## src/rtl/mem_arbiter_pkg.sv

```systemverilog
// Shared types for the unified-RAM arbiter: FSM states, access owner and write-mask helper.
package mem_arbiter_pkg;

  typedef enum logic [1:0] {
    ST_IDLE   = 2'd0,
    ST_ACCESS = 2'd1,
    ST_RESP   = 2'd2
  } state_t;

  typedef enum logic [1:0] {
    OWN_NONE = 2'd0,
    OWN_IF   = 2'd1,
    OWN_D    = 2'd2
  } owner_t;

  // Reads must never strobe byte lanes, whatever d_be happens to hold.
  function automatic logic [3:0] wr_mask(input logic we, input logic [3:0] be);
    return we ? be : 4'b0000;
  endfunction

endpackage

```

## src/rtl/mem_arb_pick.sv

```systemverilog
// Grant select for the RAM arbiter: data beats fetch until fetch has lost
// STARVE_LIMIT consecutive contended grants, then fetch is forced through.
module mem_arb_pick #(
  parameter int STARVE_LIMIT = 4
) (
  input  logic clk,
  input  logic rst,
  input  logic i_if_req,
  input  logic i_d_req,
  input  logic i_grant_en,
  output logic o_grant_d
);

  localparam int CW = (STARVE_LIMIT < 1) ? 1 : $clog2(STARVE_LIMIT + 1);
  localparam logic [CW-1:0] LIMIT = CW'(STARVE_LIMIT);

  logic [CW-1:0] r_starve_cnt;

  assign o_grant_d = i_d_req && !(i_if_req && (r_starve_cnt == LIMIT));

  always_ff @(posedge clk) begin
    if (rst) begin
      r_starve_cnt <= '0;
    end else if (i_grant_en) begin
      // Only a data grant that leaves fetch waiting counts toward starvation.
      if (o_grant_d && i_if_req) begin
        if (r_starve_cnt != LIMIT) r_starve_cnt <= r_starve_cnt + 1'b1;
      end else begin
        r_starve_cnt <= '0;
      end
    end
  end

endmodule

```

## src/rtl/mem_arbiter.sv

```systemverilog
// Shares one single-port 1-cycle-latency RAM between instruction fetch and data ports.
// Each access takes IDLE -> ACCESS (mem_en) -> RESP (ack) -> IDLE, three cycles minimum.
module mem_arbiter
  import mem_arbiter_pkg::*;
#(
  parameter int ADDR_W       = 10,
  parameter int STARVE_LIMIT = 4
) (
  input  logic              clk,
  input  logic              rst,
  input  logic              i_if_req,
  input  logic [ADDR_W-1:0] i_if_addr,
  output logic              o_if_ack,
  output logic [31:0]       o_if_rdata,
  input  logic              i_d_req,
  input  logic              i_d_we,
  input  logic [3:0]        i_d_be,
  input  logic [ADDR_W-1:0] i_d_addr,
  input  logic [31:0]       i_d_wdata,
  output logic              o_d_ack,
  output logic [31:0]       o_d_rdata,
  output logic              o_mem_en,
  output logic [3:0]        o_mem_we,
  output logic [ADDR_W-1:0] o_mem_addr,
  output logic [31:0]       o_mem_wdata,
  input  logic [31:0]       i_mem_rdata,
  output logic              o_busy
);

  state_t              r_state;
  owner_t              r_owner;
  logic                r_mem_en;
  logic [3:0]          r_mem_we;
  logic [ADDR_W-1:0]   r_mem_addr;
  logic [31:0]         r_mem_wdata;
  logic                r_if_ack;
  logic                r_d_ack;
  logic                r_d_rd;
  logic                w_grant_en;
  logic                w_grant_d;

  assign w_grant_en = (r_state == ST_IDLE) && (i_if_req || i_d_req);

  mem_arb_pick #(
    .STARVE_LIMIT(STARVE_LIMIT)
  ) u_pick (
    .clk       (clk),
    .rst       (rst),
    .i_if_req  (i_if_req),
    .i_d_req   (i_d_req),
    .i_grant_en(w_grant_en),
    .o_grant_d (w_grant_d)
  );

  always_ff @(posedge clk) begin
    if (rst) begin
      r_state     <= ST_IDLE;
      r_owner     <= OWN_NONE;
      r_mem_en    <= 1'b0;
      r_mem_we    <= 4'b0000;
      r_mem_addr  <= '0;
      r_mem_wdata <= '0;
      r_if_ack    <= 1'b0;
      r_d_ack     <= 1'b0;
      r_d_rd      <= 1'b0;
    end else begin
      case (r_state)
        ST_IDLE: begin
          r_if_ack <= 1'b0;
          r_d_ack  <= 1'b0;
          if (w_grant_en) begin
            r_state  <= ST_ACCESS;
            r_mem_en <= 1'b1;
            if (w_grant_d) begin
              r_owner     <= OWN_D;
              r_mem_we    <= wr_mask(i_d_we, i_d_be);
              r_mem_addr  <= i_d_addr;
              r_mem_wdata <= i_d_wdata;
              r_d_rd      <= !i_d_we;
            end else begin
              r_owner     <= OWN_IF;
              r_mem_we    <= 4'b0000;
              r_mem_addr  <= i_if_addr;
              r_mem_wdata <= '0;
              r_d_rd      <= 1'b0;
            end
          end
        end
        ST_ACCESS: begin
          r_state  <= ST_RESP;
          r_mem_en <= 1'b0;
          r_mem_we <= 4'b0000;
          r_if_ack <= (r_owner == OWN_IF);
          r_d_ack  <= (r_owner == OWN_D);
        end
        ST_RESP: begin
          r_state  <= ST_IDLE;
          r_owner  <= OWN_NONE;
          r_if_ack <= 1'b0;
          r_d_ack  <= 1'b0;
        end
        default: begin
          r_state <= ST_IDLE;
        end
      endcase
    end
  end

  // RAM data lands during RESP, so the read path is steered by the registered acks.
  assign o_if_rdata  = r_if_ack ? i_mem_rdata : 32'h0;
  assign o_d_rdata   = (r_d_ack && r_d_rd) ? i_mem_rdata : 32'h0;
  assign o_if_ack    = r_if_ack;
  assign o_d_ack     = r_d_ack;
  assign o_mem_en    = r_mem_en;
  assign o_mem_we    = r_mem_we;
  assign o_mem_addr  = r_mem_addr;
  assign o_mem_wdata = r_mem_wdata;
  assign o_busy      = (r_state != ST_IDLE);

endmodule

```

## config.mk

```make
export PLATFORM = asap7
export DESIGN_NAME = mem_arbiter
export DESIGN_NICKNAME = d
export VERILOG_FILES = /design/src/rtl/mem_arbiter_pkg.sv /design/src/rtl/mem_arb_pick.sv /design/src/rtl/mem_arbiter.sv
export SDC_FILE = /design/constraint.sdc
export NUM_CORES = 1
export LEC_CHECK = 0
export BUFFER_PORTS_ARGS = -buffer_cell BUFx2_ASAP7_75t_R
export CORE_UTILIZATION = 30
export CORNER = BC
export DETAILED_ROUTE_END_ITERATION = 10
export PLACE_DENSITY_LB_ADDON = 0.15
export SYNTH_ARGS = -nofsm -noshare
export SYNTH_HDL_FRONTEND = slang
export SYNTH_SLANG_ARGS = --single-unit
```

## constraint.sdc

```tcl
# times in ps, capacitances in fF
create_clock -name clk -period 200 [get_ports clk]
set_clock_uncertainty 20 [all_clocks]
set_input_delay 10 -clock clk [delete_from_list [all_inputs] [get_ports clk]]
set_output_delay 10 -clock clk [all_outputs]
set_load 3 [all_outputs]
```

## asap7_excerpts/config.mk

```make
# Some lines of asap7/config.mk
# A value set with ?= is a default, which the design's own settings replace.
export DONT_USE_CELLS          = *x1p*_ASAP7* *xp*_ASAP7*
export DONT_USE_CELLS          += SDF* ICG*
export MIN_ROUTING_LAYER       ?= M2
export MIN_CLK_ROUTING_LAYER   ?= M4
export MAX_ROUTING_LAYER       ?= M7
```

## asap7_excerpts/tech.lef

```lef
# Some lines of asap7/lef/asap7_tech_1x_201209.lef
LAYER M1
  TYPE ROUTING ;
  DIRECTION VERTICAL ;
  PITCH 0.036 ;
  WIDTH 0.018 ;
END M1
LAYER M2
  TYPE ROUTING ;
  DIRECTION HORIZONTAL ;
  WIDTH 0.018 ;
  PITCH 0.045 0.036 ;
END M2
LAYER M3
  TYPE ROUTING ;
  DIRECTION VERTICAL ;
  PITCH 0.036 ;
  WIDTH 0.018 ;
END M3
LAYER M4
  TYPE ROUTING ;
  DIRECTION HORIZONTAL ;
  PITCH 0.048 ;
  WIDTH 0.024 ;
END M4
LAYER M5
  TYPE ROUTING ;
  DIRECTION VERTICAL ;
  PITCH 0.048 ;
  WIDTH 0.024 ;
END M5
LAYER M6
  TYPE ROUTING ;
  DIRECTION HORIZONTAL ;
  PITCH 0.064 ;
  WIDTH 0.032 ;
END M6
LAYER M7
  TYPE ROUTING ;
  DIRECTION VERTICAL ;
  PITCH 0.064 ;
  WIDTH 0.032 ;
  TYPE ROUTING ;
  DIRECTION VERTICAL ;
END M7
# Some lines of asap7/lef/asap7sc7p5t_28_R_1x_220121a.lef
SITE asap7sc7p5t
  CLASS CORE ;
  SIZE 0.054 BY 0.270 ;
END asap7sc7p5t
```

## asap7_excerpts/setRC.tcl

```tcl
# Some lines of asap7/setRC.tcl
# kohm/um and fF/um, for estimates until the routed wires are extracted.
set_layer_rc -layer M2 -resistance 4.62311E-02 -capacitance 1.84542E-01
set_layer_rc -layer M3 -resistance 3.63251E-02 -capacitance 1.53955E-01
set_layer_rc -layer M4 -resistance 2.03083E-02 -capacitance 1.89434E-01
set_layer_rc -layer M5 -resistance 1.93005E-02 -capacitance 1.71593E-01
set_layer_rc -layer M6 -resistance 1.18619E-02 -capacitance 1.76146E-01
set_layer_rc -layer M7 -resistance 1.25311E-02 -capacitance 1.47030E-01
set_wire_rc -signal -resistance 3.23151E-02 -capacitance 1.73323E-01
set_wire_rc -clock -resistance 5.13971E-02 -capacitance 1.44549E-01
```

## asap7_excerpts/cells.lib

```liberty
/* Parts of the Liberty data used for synthesis and timing (excerpt, values as in the source). It
   holds, for a selection of cell families, the type with the most total area after synthesis of the
   first run. It also covers part of the worst setup path after synthesis of the first run. Some of
   that path's arcs have their delay table, in full. The other tables are samples, cut to their
   first index points. Units and nominal conditions, the same in each file, are given once.
   Everything else is left out. */
/* asap7/lib/NLDM/asap7sc7p5t_OA_RVT_FF_nldm_211120.lib.gz */
library (asap7sc7p5t_OA_RVT_FF_nldm_211120) {
  delay_model : table_lookup;
  capacitive_load_unit (1,ff);
  leakage_power_unit : "1pW";
  time_unit : "1ps";
  voltage_unit : "1V";
  nom_temperature : 0;
  nom_voltage : 0.77;
  operating_conditions (PVT_0P77V_0C) {
    process : 1;
    temperature : 0;
    voltage : 0.77;
  }
  lu_table_template (delay_template_7x7_x1) {
    variable_1 : input_net_transition;
    variable_2 : total_output_net_capacitance;
  }
  cell (OA21x2_ASAP7_75t_R) {
    area : 0.10206;
    leakage_power () {
      value : 118.393;
    }
    pin (Y) {
      direction : output;
      function : "(A1 * B) + (A2 * B)";
      timing () {
        related_pin : "A2";
        timing_sense : positive_unate;
        timing_type : combinational;
        cell_rise (delay_template_7x7_x1) {
          index_1 ("5, 10, 20, 40, 80, 160, 320");
          index_2 ("1.44, 2.88, 5.76, 11.52, 23.04, 46.08, 92.16");
          values ( \
            "15.2143, 17.7537, 22.1247, 30.0631, 45.4002, 75.8248, 136.576", \
            "16.5926, 19.1316, 23.4977, 31.4478, 46.7988, 77.2226, 137.975", \
            "19.3188, 21.8512, 26.2193, 34.1652, 49.5141, 79.9477, 140.704", \
            "23.0486, 25.6471, 30.0836, 38.1596, 53.4996, 83.9296, 144.691", \
            "27.9889, 30.6304, 35.08, 43.1209, 58.5988, 89.0958, 149.844", \
            "34.1235, 36.9987, 41.5767, 49.6588, 64.9275, 95.4723, 156.282", \
            "41.4966, 44.7201, 49.645, 57.9895, 73.3779, 103.632, 164.604" \
          );
        }
      }
    }
    pin (A1) {
      direction : input;
      capacitance : 0.618357;
      rise_capacitance : 0.61012;
      fall_capacitance : 0.618357;
    }
    pin (A2) {
      direction : input;
      capacitance : 0.64849;
      rise_capacitance : 0.64849;
      fall_capacitance : 0.648421;
    }
    pin (B) {
      direction : input;
      capacitance : 0.636321;
      rise_capacitance : 0.636321;
      fall_capacitance : 0.629252;
    }
  }
}
/* asap7/lib/NLDM/asap7sc7p5t_SIMPLE_RVT_FF_nldm_211120.lib.gz */
library (asap7sc7p5t_SIMPLE_RVT_FF_nldm_250407) {
  lu_table_template (delay_template_7x7) {
    variable_1 : input_net_transition;
    variable_2 : total_output_net_capacitance;
  }
  cell (AND2x2_ASAP7_75t_R) {
    area : 0.08748;
    cell_leakage_power : 91.3895;
    leakage_power () {
      value : 91.3895;
    }
    pin (Y) {
      direction : output;
      function : "(A * B)";
    }
    pin (A) {
      direction : input;
      capacitance : 0.565527;
      rise_capacitance : 0.565527;
      fall_capacitance : 0.554236;
    }
    pin (B) {
      direction : input;
      capacitance : 0.577011;
      rise_capacitance : 0.576139;
      fall_capacitance : 0.577011;
    }
  }
  cell (NAND2x1_ASAP7_75t_R) {
    area : 0.08748;
    pin (Y) {
      direction : output;
      function : "(!A) + (!B)";
      timing () {
        related_pin : "A";
        timing_sense : negative_unate;
        timing_type : combinational;
        cell_rise (delay_template_7x7) {
          index_1 ("5, 10, 20, 40, 80, 160, 320");
          index_2 ("0.72, 1.44, 2.88, 5.76, 11.52, 23.04, 46.08");
          values ( \
            "7.75494, 9.7572, 13.6493, 21.2951, 36.4812, 66.7706, 127.311", \
            "9.39398, 11.4082, 15.3268, 23.0008, 38.2052, 68.507, 129.047", \
            "12.2943, 14.6909, 18.764, 26.4519, 41.6977, 72.0438, 132.584", \
            "16.4925, 19.5726, 24.8797, 33.49, 48.736, 79.0879, 139.679", \
            "22.6271, 26.6672, 33.6571, 44.9163, 62.784, 93.2773, 153.858", \
            "31.9254, 37.2873, 46.4897, 61.2265, 84.8613, 121.191, 182.38", \
            "47.13, 54.009, 65.6682, 85.2453, 116.418, 164.373, 238.201" \
          );
        }
      }
    }
    pin (A) {
      direction : input;
      capacitance : 1.07898;
      rise_capacitance : 1.07898;
      fall_capacitance : 1.04531;
    }
    pin (B) {
      direction : input;
      capacitance : 1.08055;
      rise_capacitance : 1.07894;
      fall_capacitance : 1.08055;
    }
  }
  cell (NOR2x1_ASAP7_75t_R) {
    area : 0.08748;
    cell_leakage_power : 45.8729;
    leakage_power () {
      value : 45.8729;
    }
    pin (Y) {
      direction : output;
      function : "(!A * !B)";
    }
    pin (A) {
      direction : input;
      capacitance : 1.08944;
      rise_capacitance : 1.05275;
      fall_capacitance : 1.08944;
    }
    pin (B) {
      direction : input;
      capacitance : 1.10419;
      rise_capacitance : 1.10419;
      fall_capacitance : 1.10223;
    }
  }
}
/* asap7/lib/NLDM/asap7sc7p5t_SEQ_RVT_FF_nldm_220123.lib */
library (asap7sc7p5t_SEQ_RVT_FF_nldm_220123) {
  power_lut_template (passive_power_template_7x1) {
    variable_1 : input_transition_time;
  }
  cell (DFFHQNx1_ASAP7_75t_R) {
    area : 0.2916;
    leakage_power () {
      value : 150.698;
    }
    pin (QN) {
      direction : output;
      function : "IQN";
    }
    pin (CLK) {
      direction : input;
      capacitance : 0.52201;
      rise_capacitance : 0.517449;
      fall_capacitance : 0.52201;
      internal_power () {
        when : "(!D * !QN)";
        fall_power (passive_power_template_7x1) {
          index_1 ("5, 10");
          values ( \
            "0.729938, 0.724046" \
          );
        }
      }
    }
    pin (D) {
      direction : input;
      capacitance : 0.62135;
      rise_capacitance : 0.62135;
      fall_capacitance : 0.619256;
    }
    ff (IQN,IQNN) {
      clocked_on : "CLK";
      next_state : "!D";
    }
  }
}
```

* Cells and area after synthesis of the first run, for the excerpt's cell types
** Cells by type
- DFFHQNx1 :: number 57, area of all instances 16.621 um^2
- AND2x2 :: number 71, area of all instances 6.211 um^2
- OA21x2 :: number 48, area of all instances 4.899 um^2
- NOR2x1 :: number 36, area of all instances 3.149 um^2
- NAND2x1 :: number 1, area of all instances 0.087 um^2
- other types (20) :: number 181, area of all instances 14.113 um^2
- total :: number 394, area of all instances 45.081 um^2

* Cell delays on the worst setup path before layout of the first run
OpenSTA, ideal clock, no wires.
** Launch
- Kind :: reg2reg
- Clock arrival at the launching flip-flop :: 0.0 ps
** Arcs
- DFFHQNx1 :: timing arc CLK->QN, edge in and out rise->fall, input transition 0.0 ps, output load 4.68 fF, arc delay 45.6 ps
- NAND2x1 :: timing arc A->Y, edge in and out fall->rise, input transition 33.2 ps, output load 1.73 fF, arc delay 18.9 ps
- OA31x2 :: timing arc A3->Y, edge in and out rise->rise, input transition 21.3 ps, output load 4.56 fF, arc delay 28.1 ps
- BUFx2 :: timing arc A->Y, edge in and out rise->rise, input transition 19.0 ps, output load 6.69 fF, arc delay 24.5 ps
- AND3x1 :: timing arc B->Y, edge in and out rise->rise, input transition 22.9 ps, output load 0.65 fF, arc delay 19.7 ps
- OA21x2 :: timing arc A2->Y, edge in and out rise->rise, input transition 9.0 ps, output load 0.62 fF, arc delay 14.9 ps
** At the end point
- Arrival time :: 151.6 ps
- Data required time :: 164.9 ps
- Setup slack :: 13.3 ps

==> results of run 1 <==
-- path summary, 6_finish.rpt --
kind                                 from                      endpoint  cells after the start
setup reg to reg  r_state[1]$_SDFFE_PP0P_  o_mem_wdata[10]$_SDFFE_PP0P_                      5
hold reg to reg   r_owner[0]$_SDFFE_PP0P_       r_owner[0]$_SDFFE_PP0P_                      2
hold / removal              i_d_wdata[23]  o_mem_wdata[23]$_SDFFE_PP0P_                      6
setup / recovery  r_state[1]$_SDFFE_PP0P_  o_mem_wdata[10]$_SDFFE_PP0P_                      5
-- power by group through the flow --
stage               logic [mW]  clock network (mW)  registers [mW]
detailed placement       0.277                   0           0.496
CTS                      0.338               0.425           0.481
global route             0.375               0.439           0.482
global placement         0.276                   0           0.496
floorplan                0.189                   0           0.496
finish                   0.359               0.419           0.481
-- layer usage --
metal  global-route usage  vias to the layer above
M2                  0.171                     2419
M5                 0.0446                        0
M6                      0                        0
M1                      -                     2048
M3                  0.154                      300
M7                      0                        -
M4                 0.0241                      122
-- through the flow --
step                worst slack (ps)  instances   util
floorplan                       13.3        394      -
global route                   0.582        887  0.528
CTS                             1.63        838  0.504
detailed placement              14.4        680  0.419
finish                          5.70        887  0.528
global placement                15.9        680  0.419
-- area by class of cell --
class,instances,area share
inverter,58,0.0326
sequential,57,0.212
clock inverter,2,0.00223
timing repair buffer,416,0.395
multi-input combinational,250,0.300
tap,90,0.0335
clock buffer,14,0.0242
-- sequential cells by signal (all words and copies together) (netlist names) --
register and cells:
o_d_ack 1, o_if_ack 1, o_mem_addr 10, o_mem_en 1, o_mem_wdata 32, o_mem_we 4, r_d_rd 1, r_owner 2
r_state 2, u_pick.r_starve_cnt 3
-- Yosys cell counts --
cell / n
XNOR2x1: 1
AOI21x1: 1
NOR2x1: 36
BUFx2: 19
AND2x2: 71
AO21x1: 1
NAND2x2: 1
AO31x2: 1
OA211x2: 4
BUFx3: 7
OA31x2: 1
INVx1: 58
NAND2x1: 1
AND3x1: 49
OA21x2: 48
OAI22x1: 2
OR2x2: 2
AO21x2: 1
DFFHQNx1: 57
OAI21x1: 2
AND5x1: 1
AO32x1: 4
OR3x1: 22
AND3x2: 1
BUFx6f: 3
-- worst max-delay path, cell delays in order (launching register included) --
cell and delay (ps):
DFFHQNx1 46, OA211x2 45, BUFx6f 25, AND3x1 19, BUFx2 13, OA21x2 16
-- cells by family after synthesis --
kind of cell,share of synthesized area
DFF,0.369
buffers and inverters,0.110
xor gates and xnor gates,0.00388
and+or+nand+nor,0.359
AOI/OAI and AO/OA,0.158
-- timing repair --
action	4_1_cts	5_1_grt
hold buffers	141	45
endpoints found under the hold margin	54	20
endpoints found under the setup margin	57	73
resized for setup	2	2
pin swaps	0	1
setup buffers	1	4
==> impl_metrics.env, run 1 <==
export IMPL_outcome="complete, no violations"
export IMPL_syn_nets=487
export IMPL_p_comb_frac=0.285
export IMPL_finalSetupViolations=0
export IMPL_finalNetCount=885
export IMPL_slew_headroom=0.778
export IMPL_hold_ws_ps=1.83
export IMPL_dr_wl_m3_um=633
export IMPL_worst_pin_slew_ps=71.1
export IMPL_rsz0062_at_grt="false"
export IMPL_design_area_um2=78.3
export IMPL_antenna_left=0
export IMPL_syn_area_per_cell_um2=0.114
export IMPL_swShare=0.280
export IMPL_finalPower_mw=1.26
export IMPL_routed_via_density=5.51
export IMPL_overflow=0
export IMPL_clk_pin_slew_ps=17
export IMPL_wirelength_um=1380
export IMPL_die_w_um=14.3
export IMPL_p_leak_nw=52.8
export IMPL_period_needed_ps=194
export IMPL_htree_levels=3
export IMPL_synth_cell_types=25
export IMPL_grt_pass1_vias=4746
export IMPL_power_density_mw_per_mm2=16100
export IMPL_cp_data_arrival_time_ps=219
export IMPL_final_seq_area_um2=16.6
export IMPL_crit_required_ps=225
export IMPL_io_buffers=206
export IMPL_dr_total_vias=4889
export IMPL_finalSetupTns_ps=0
export IMPL_routedLengthm2_um=531
export IMPL_start_kind="flip-flop"
export IMPL_yosysWarnings=1
export IMPL_final_common_cell="BUFx2"
export IMPL_coreArea_um2=148
export IMPL_drv_slew=0
export IMPL_clockRootBuffer="BUFx4"
export IMPL_wl_m4_um=105
export IMPL_row_count=45
export IMPL_grt_max_degree=33
export IMPL_area_growth_pct=73.7
export IMPL_die_h_um=14.3
export IMPL_antenna_cells=0
export IMPL_end_kind="flip-flop"
export IMPL_initialDrtViolationCount=68
export IMPL_gp_congestion=0.561
export IMPL_crit_type="reg2reg"
export IMPL_multi_input_area_um2=23.5
export IMPL_fmax_ghz=5.15
export IMPL_p_switching_uw=353
export IMPL_start_util=0.304
export IMPL_wl_per_cell_um=1.55
export IMPL_clkSinkCount=57
export IMPL_crit_fanout=26
export IMPL_final_layout_size_suffix_gt1_frac=0.706
export IMPL_synth_seq_cells=57
export IMPL_pwr_share_clk=0.333
export IMPL_synth_yosys_seq_area_share=0.369
export IMPL_peakVddDrop_mv=4.17
export IMPL_clk_latency_ps=45
export IMPL_num_fill_cells=818
export IMPL_synth_cell_area_um2=45.1
export IMPL_dp_hpwl_um=984
export IMPL_cts_made_buffers=9
export IMPL_highest_layer="M5"
export IMPL_place_area_um2=62.2
export IMPL_syn_inst=394
export IMPL_p_seq_frac=0.382
export IMPL_layout_common_cells="393 x BUFx2, 71 x AND2x2, 57 x INVx1, 57 x DFFHQNx1, 49 x AND3x1"
export IMPL_synth_top_area_share=0.369
export IMPL_synth_largest_area_cell="DFFHQNx1"
export IMPL_rrSetupSlack_ps=6
export IMPL_p_int_uw=907
export IMPL_clk_path_buf_depth=2
export IMPL_worstHoldPathType="in2reg"
export IMPL_cts_tree="done"
export IMPL_fp_dieArea_um2=203
export IMPL_hold_viol_final=0
export IMPL_finalCritPeriodShare=0.971
export IMPL_grt_util_all_layers=0.0803
export IMPL_drc_errors=0
export IMPL_drtPass1Iterations=4
export IMPL_max_cap_violations=0
export IMPL_synth_area_top_cells="DFFHQNx1 37%, AND2x2 14%, OA21x2 11%, AND3x1 9.5%, NOR2x1 7.0%"
export IMPL_grt_first_pass_wirelength_um=2160
export IMPL_io_pins=207
Power figures use the tool's default switching activity.
==> inputs of run 2 (changes only) <==
--- a/config.mk
+++ b/config.mk
@@ -5,6 +5,7 @@
 export SDC_FILE = /design/constraint.sdc
 export NUM_CORES = 1
 export LEC_CHECK = 0
+export ABC_AREA = 1
 export BUFFER_PORTS_ARGS = -buffer_cell BUFx2_ASAP7_75t_R
 export CORE_UTILIZATION = 30
 export CORNER = BC
==> run 2 against run 1 <==
Compared with the run above:
- maximum frequency down 0.11%
- power rose by 9.4%
- first-iteration DRC count increased by 51%
- sequential share of layout area is 1.5 points lower
- critical path depth grew 3
- synthesized cell count increased by 4.6%
- non-clock buffer count increased by 41
- routed wire length grew 6.4%
- sequential power about the same
- global-route usage is 0.20 points lower
- sequential cell count did not move
- clock power rose by 20%
- critical endpoint is now o_mem_wdata[11]$_SDFFE_PP0P_
- highest routed layer unchanged
==> impl_metrics.env, run 2 <==
export IMPL_crit_type="reg2reg"
export IMPL_worstHoldPathType="in2reg"
export IMPL_worst_pin_slew_ps=59.1
export IMPL_final_common_cell="BUFx2"
export IMPL_clkSinkCount=57
export IMPL_max_stage_delay_ps=44
export IMPL_clk_path_buf_depth=2
export IMPL_grt_util_all_layers=0.0782
export IMPL_worstPathCellList="INVx2 -> NAND2x1 -> OAI21x1 -> NOR2x2 -> BUFx10 -> NAND2x1 -> BUFx2 -> AOI21x1"
export IMPL_finalSetupViolations=0
export IMPL_r2r_end="o_mem_wdata[11]$_SDFFE_PP0P_"
export IMPL_area_growth_pct=78.9
export IMPL_design_area_um2=84.4
export IMPL_rrSetupSlack_ps=5
export IMPL_initialDrtViolationCount=103
export IMPL_routed_via_density=5.36
export IMPL_coreArea_um2=155
export IMPL_crit_top_cell="NAND2x1"
export IMPL_max_cap_violations=0
export IMPL_power_density_mw_per_mm2=16300
export IMPL_synth_compound_area_frac=0.190
export IMPL_period_needed_ps=195
export IMPL_crit_cells=8
export IMPL_io_buffers=206
export IMPL_fin_util=0.545
export IMPL_busiest_layer="M3"
export IMPL_end_kind="flip-flop"
export IMPL_drtPass1Iterations=4
export IMPL_place_ws_ps=10.8
export IMPL_drc_errors=0
export IMPL_fp_dieArea_um2=211
export IMPL_use_m3=0.158
export IMPL_path_delay_family="buffers and inverters"
export IMPL_rr_startpoint="u_pick.r_starve_cnt[2]$_SDFFE_PP0P_"
export IMPL_row_count=46
export IMPL_fmax_ghz=5.14
export IMPL_hold_viol_final=0
export IMPL_grt_first_pass_wirelength_um=2150
export IMPL_io_pins=207
export IMPL_synthAdderAreaFrac=0
export IMPL_syn_inst=412
export IMPL_peakVddDrop_mv=6.26
export IMPL_async_flop_share=0
export IMPL_finalCritPeriodShare=0.973
export IMPL_layout_common_cells="441 x BUFx2, 84 x NAND2x1, 63 x INVx1"
export IMPL_wl_per_cell_um=1.54
export IMPL_overflow=0
export IMPL_clk_pin_slew_ps=16
export IMPL_synth_area_top_cells="DFFHQNx1 35%, NAND2x1 16%, AOI21x1 15%, AND2x2 7.1%, AND3x1 6.3%"
export IMPL_start_util=0.304
export IMPL_cts_made_buffers=9
export IMPL_synth_cell_types=21
export IMPL_path_buf_inv=3
export IMPL_min_path_cells=7
export IMPL_synth_comb_area_leader="simple AND/OR/NAND/NOR gates"
export IMPL_synth_largest_area_cell="DFFHQNx1"
export IMPL_die_w_um=14.5
export IMPL_hold_path_end="r_d_rd$_SDFFE_PP0P_"
export IMPL_gp_congestion=0.571
export IMPL_yosysWarnings=1
export IMPL_finalPower_mw=1.38
export IMPL_cp_data_arrival_time_ps=209
export IMPL_finalNetCount=947
export IMPL_crit_required_ps=214
export IMPL_grt_pass1_vias=4716
export IMPL_dr_total_vias=5099
export IMPL_m2_usage=0.155
export IMPL_synth_cell_area_um2=47.2
export IMPL_hold_ws_ps=4.24
export IMPL_place_area_um2=64.1
export IMPL_dp_cells=698
export IMPL_synth_yosys_seq_area_share=0.353
export IMPL_worstHoldStart="i_d_we"
export IMPL_synth_flop_cell="DFFHQNx1"
export IMPL_use_m4=0.0381
export IMPL_cts_tree="done"
export IMPL_wirelength_um=1460
export IMPL_synth_xor_area_share=0.00340
export IMPL_clockRootBuffer="BUFx4"
export IMPL_largest_reg_flops=32
export IMPL_die_h_um=14.5
export IMPL_antenna_left=0
export IMPL_synth_seq_cells=57
export IMPL_start_kind="flip-flop"
export IMPL_synth_top_area_share=0.353
export IMPL_dp_hpwl_um=980
export IMPL_antenna_cells=0
export IMPL_crit_fanout=21
export IMPL_final_layout_size_suffix_gt1_frac=0.612
export IMPL_synth_most_common_cell="NAND2x1"
export IMPL_grt_max_degree=34
export IMPL_finalSetupTns_ps=0
export IMPL_syn_nets=505
export IMPL_crit_slowest_cell="DFFHQNx1"
export IMPL_slew_headroom=0.815
export IMPL_final_cells=951
export IMPL_p_leak_nw=54.0
export IMPL_r2r_cells=8
export IMPL_ys_top_cells_by_count="84 x NAND2x1, 66 x INVx1, 60 x AOI21x1"
export IMPL_syn_area_per_cell_um2=0.114
export IMPL_setup_slack_ps=5.49
export IMPL_synthSimpleGateAreaFrac=0.341
export IMPL_htree_levels=3
export IMPL_drv_slew=0
export IMPL_clk_latency_ps=45
export IMPL_outcome="complete, no violations"
## run 2: changes by cell type in the layout (fill, tap and decap cells not counted), sizes merged, moves of 9 or more
cell / change
AND2: -33
AND3: -16
AOI21: +59
BUF: +42
INV: +9
NAND2: +83
NOR2: -13
OA21: -46
OR3: -22
## run 2: how the worst max path moves through the flow
stage / from / end
2_1_floorplan: r_state[1]$_SDFFE_PP0P_ / o_mem_addr[3]$_SDFFE_PP0P_
3_3_place_gp: r_state[0]$_SDFFE_PP0P_ / o_mem_addr[3]$_SDFFE_PP0P_
3_5_place_dp: r_state[0]$_SDFFE_PP0P_ / o_mem_addr[5]$_SDFFE_PP0P_
4_1_cts: r_d_rd$_SDFFE_PP0P_ / o_d_rdata[3]
5_1_grt: u_pick.r_starve_cnt[2]$_SDFFE_PP0P_ / o_mem_wdata[11]$_SDFFE_PP0P_
6_report: u_pick.r_starve_cnt[2]$_SDFFE_PP0P_ / o_mem_wdata[11]$_SDFFE_PP0P_
## run 2: worst reg2reg max path: stages, from the launching register on
cell and delay [ps]:
DFFHQNx1 44, INVx2 11, NAND2x1 11, OAI21x1 17, NOR2x2 15, BUFx10 22, NAND2x1 20, BUFx2 15
AOI21x1 8
## run 2: cell type report
class	count	area, um2
clock buffer	15	2.45
clock inverter	1	0.0729
fill	812	70.6
inverter	68	3.09
multi-input combinational	261	25.3
sequential	57	16.6
tap	92	2.68
timing repair buffer	457	34.1
## run 2: what timing repair did
| action | in CTS | in global routing |
|---|---|---|
| pin swaps | 0 | 2 |
| hold buffers | 144 | 90 |
| endpoints found under the hold margin | 52 | 42 |
| cloned | 0 | 0 |
| setup buffers | 0 | 3 |
| resized for setup | 2 | 12 |
| endpoints found under the setup margin | 32 | 76 |
## run 2: routing by layer
| metal | vias to the layer above | routed length, um |
|---|---|---|
| M3 | 295 | 703 |
| M2 | 2531 | 507 |
| M4 | 122 | 152 |
| M6 | 0 | 0 |
| M1 | 2151 | - |
| M5 | 0 | 100 |
| M7 | - | 0 |
## run 2: report_power, final
group          internal [mW]  total [mW]  leakage, nW  switching (mW)
Clock                  0.327       0.503         2.23           0.176
Combinational          0.197       0.396         42.4           0.199
Sequential             0.466       0.479         9.30          0.0124
Total                  0.991        1.38         54.0           0.387
## run 2: kinds of logic (layout without fill, tap and decap cells)
group                  Yosys count  in the layout
XOR/XNOR                         1              1
flip-flops                      57             57
buffers and inverters           94            541
AO/OA/AOI/OAI                   79             79
AND/OR/NAND/NOR                181            181
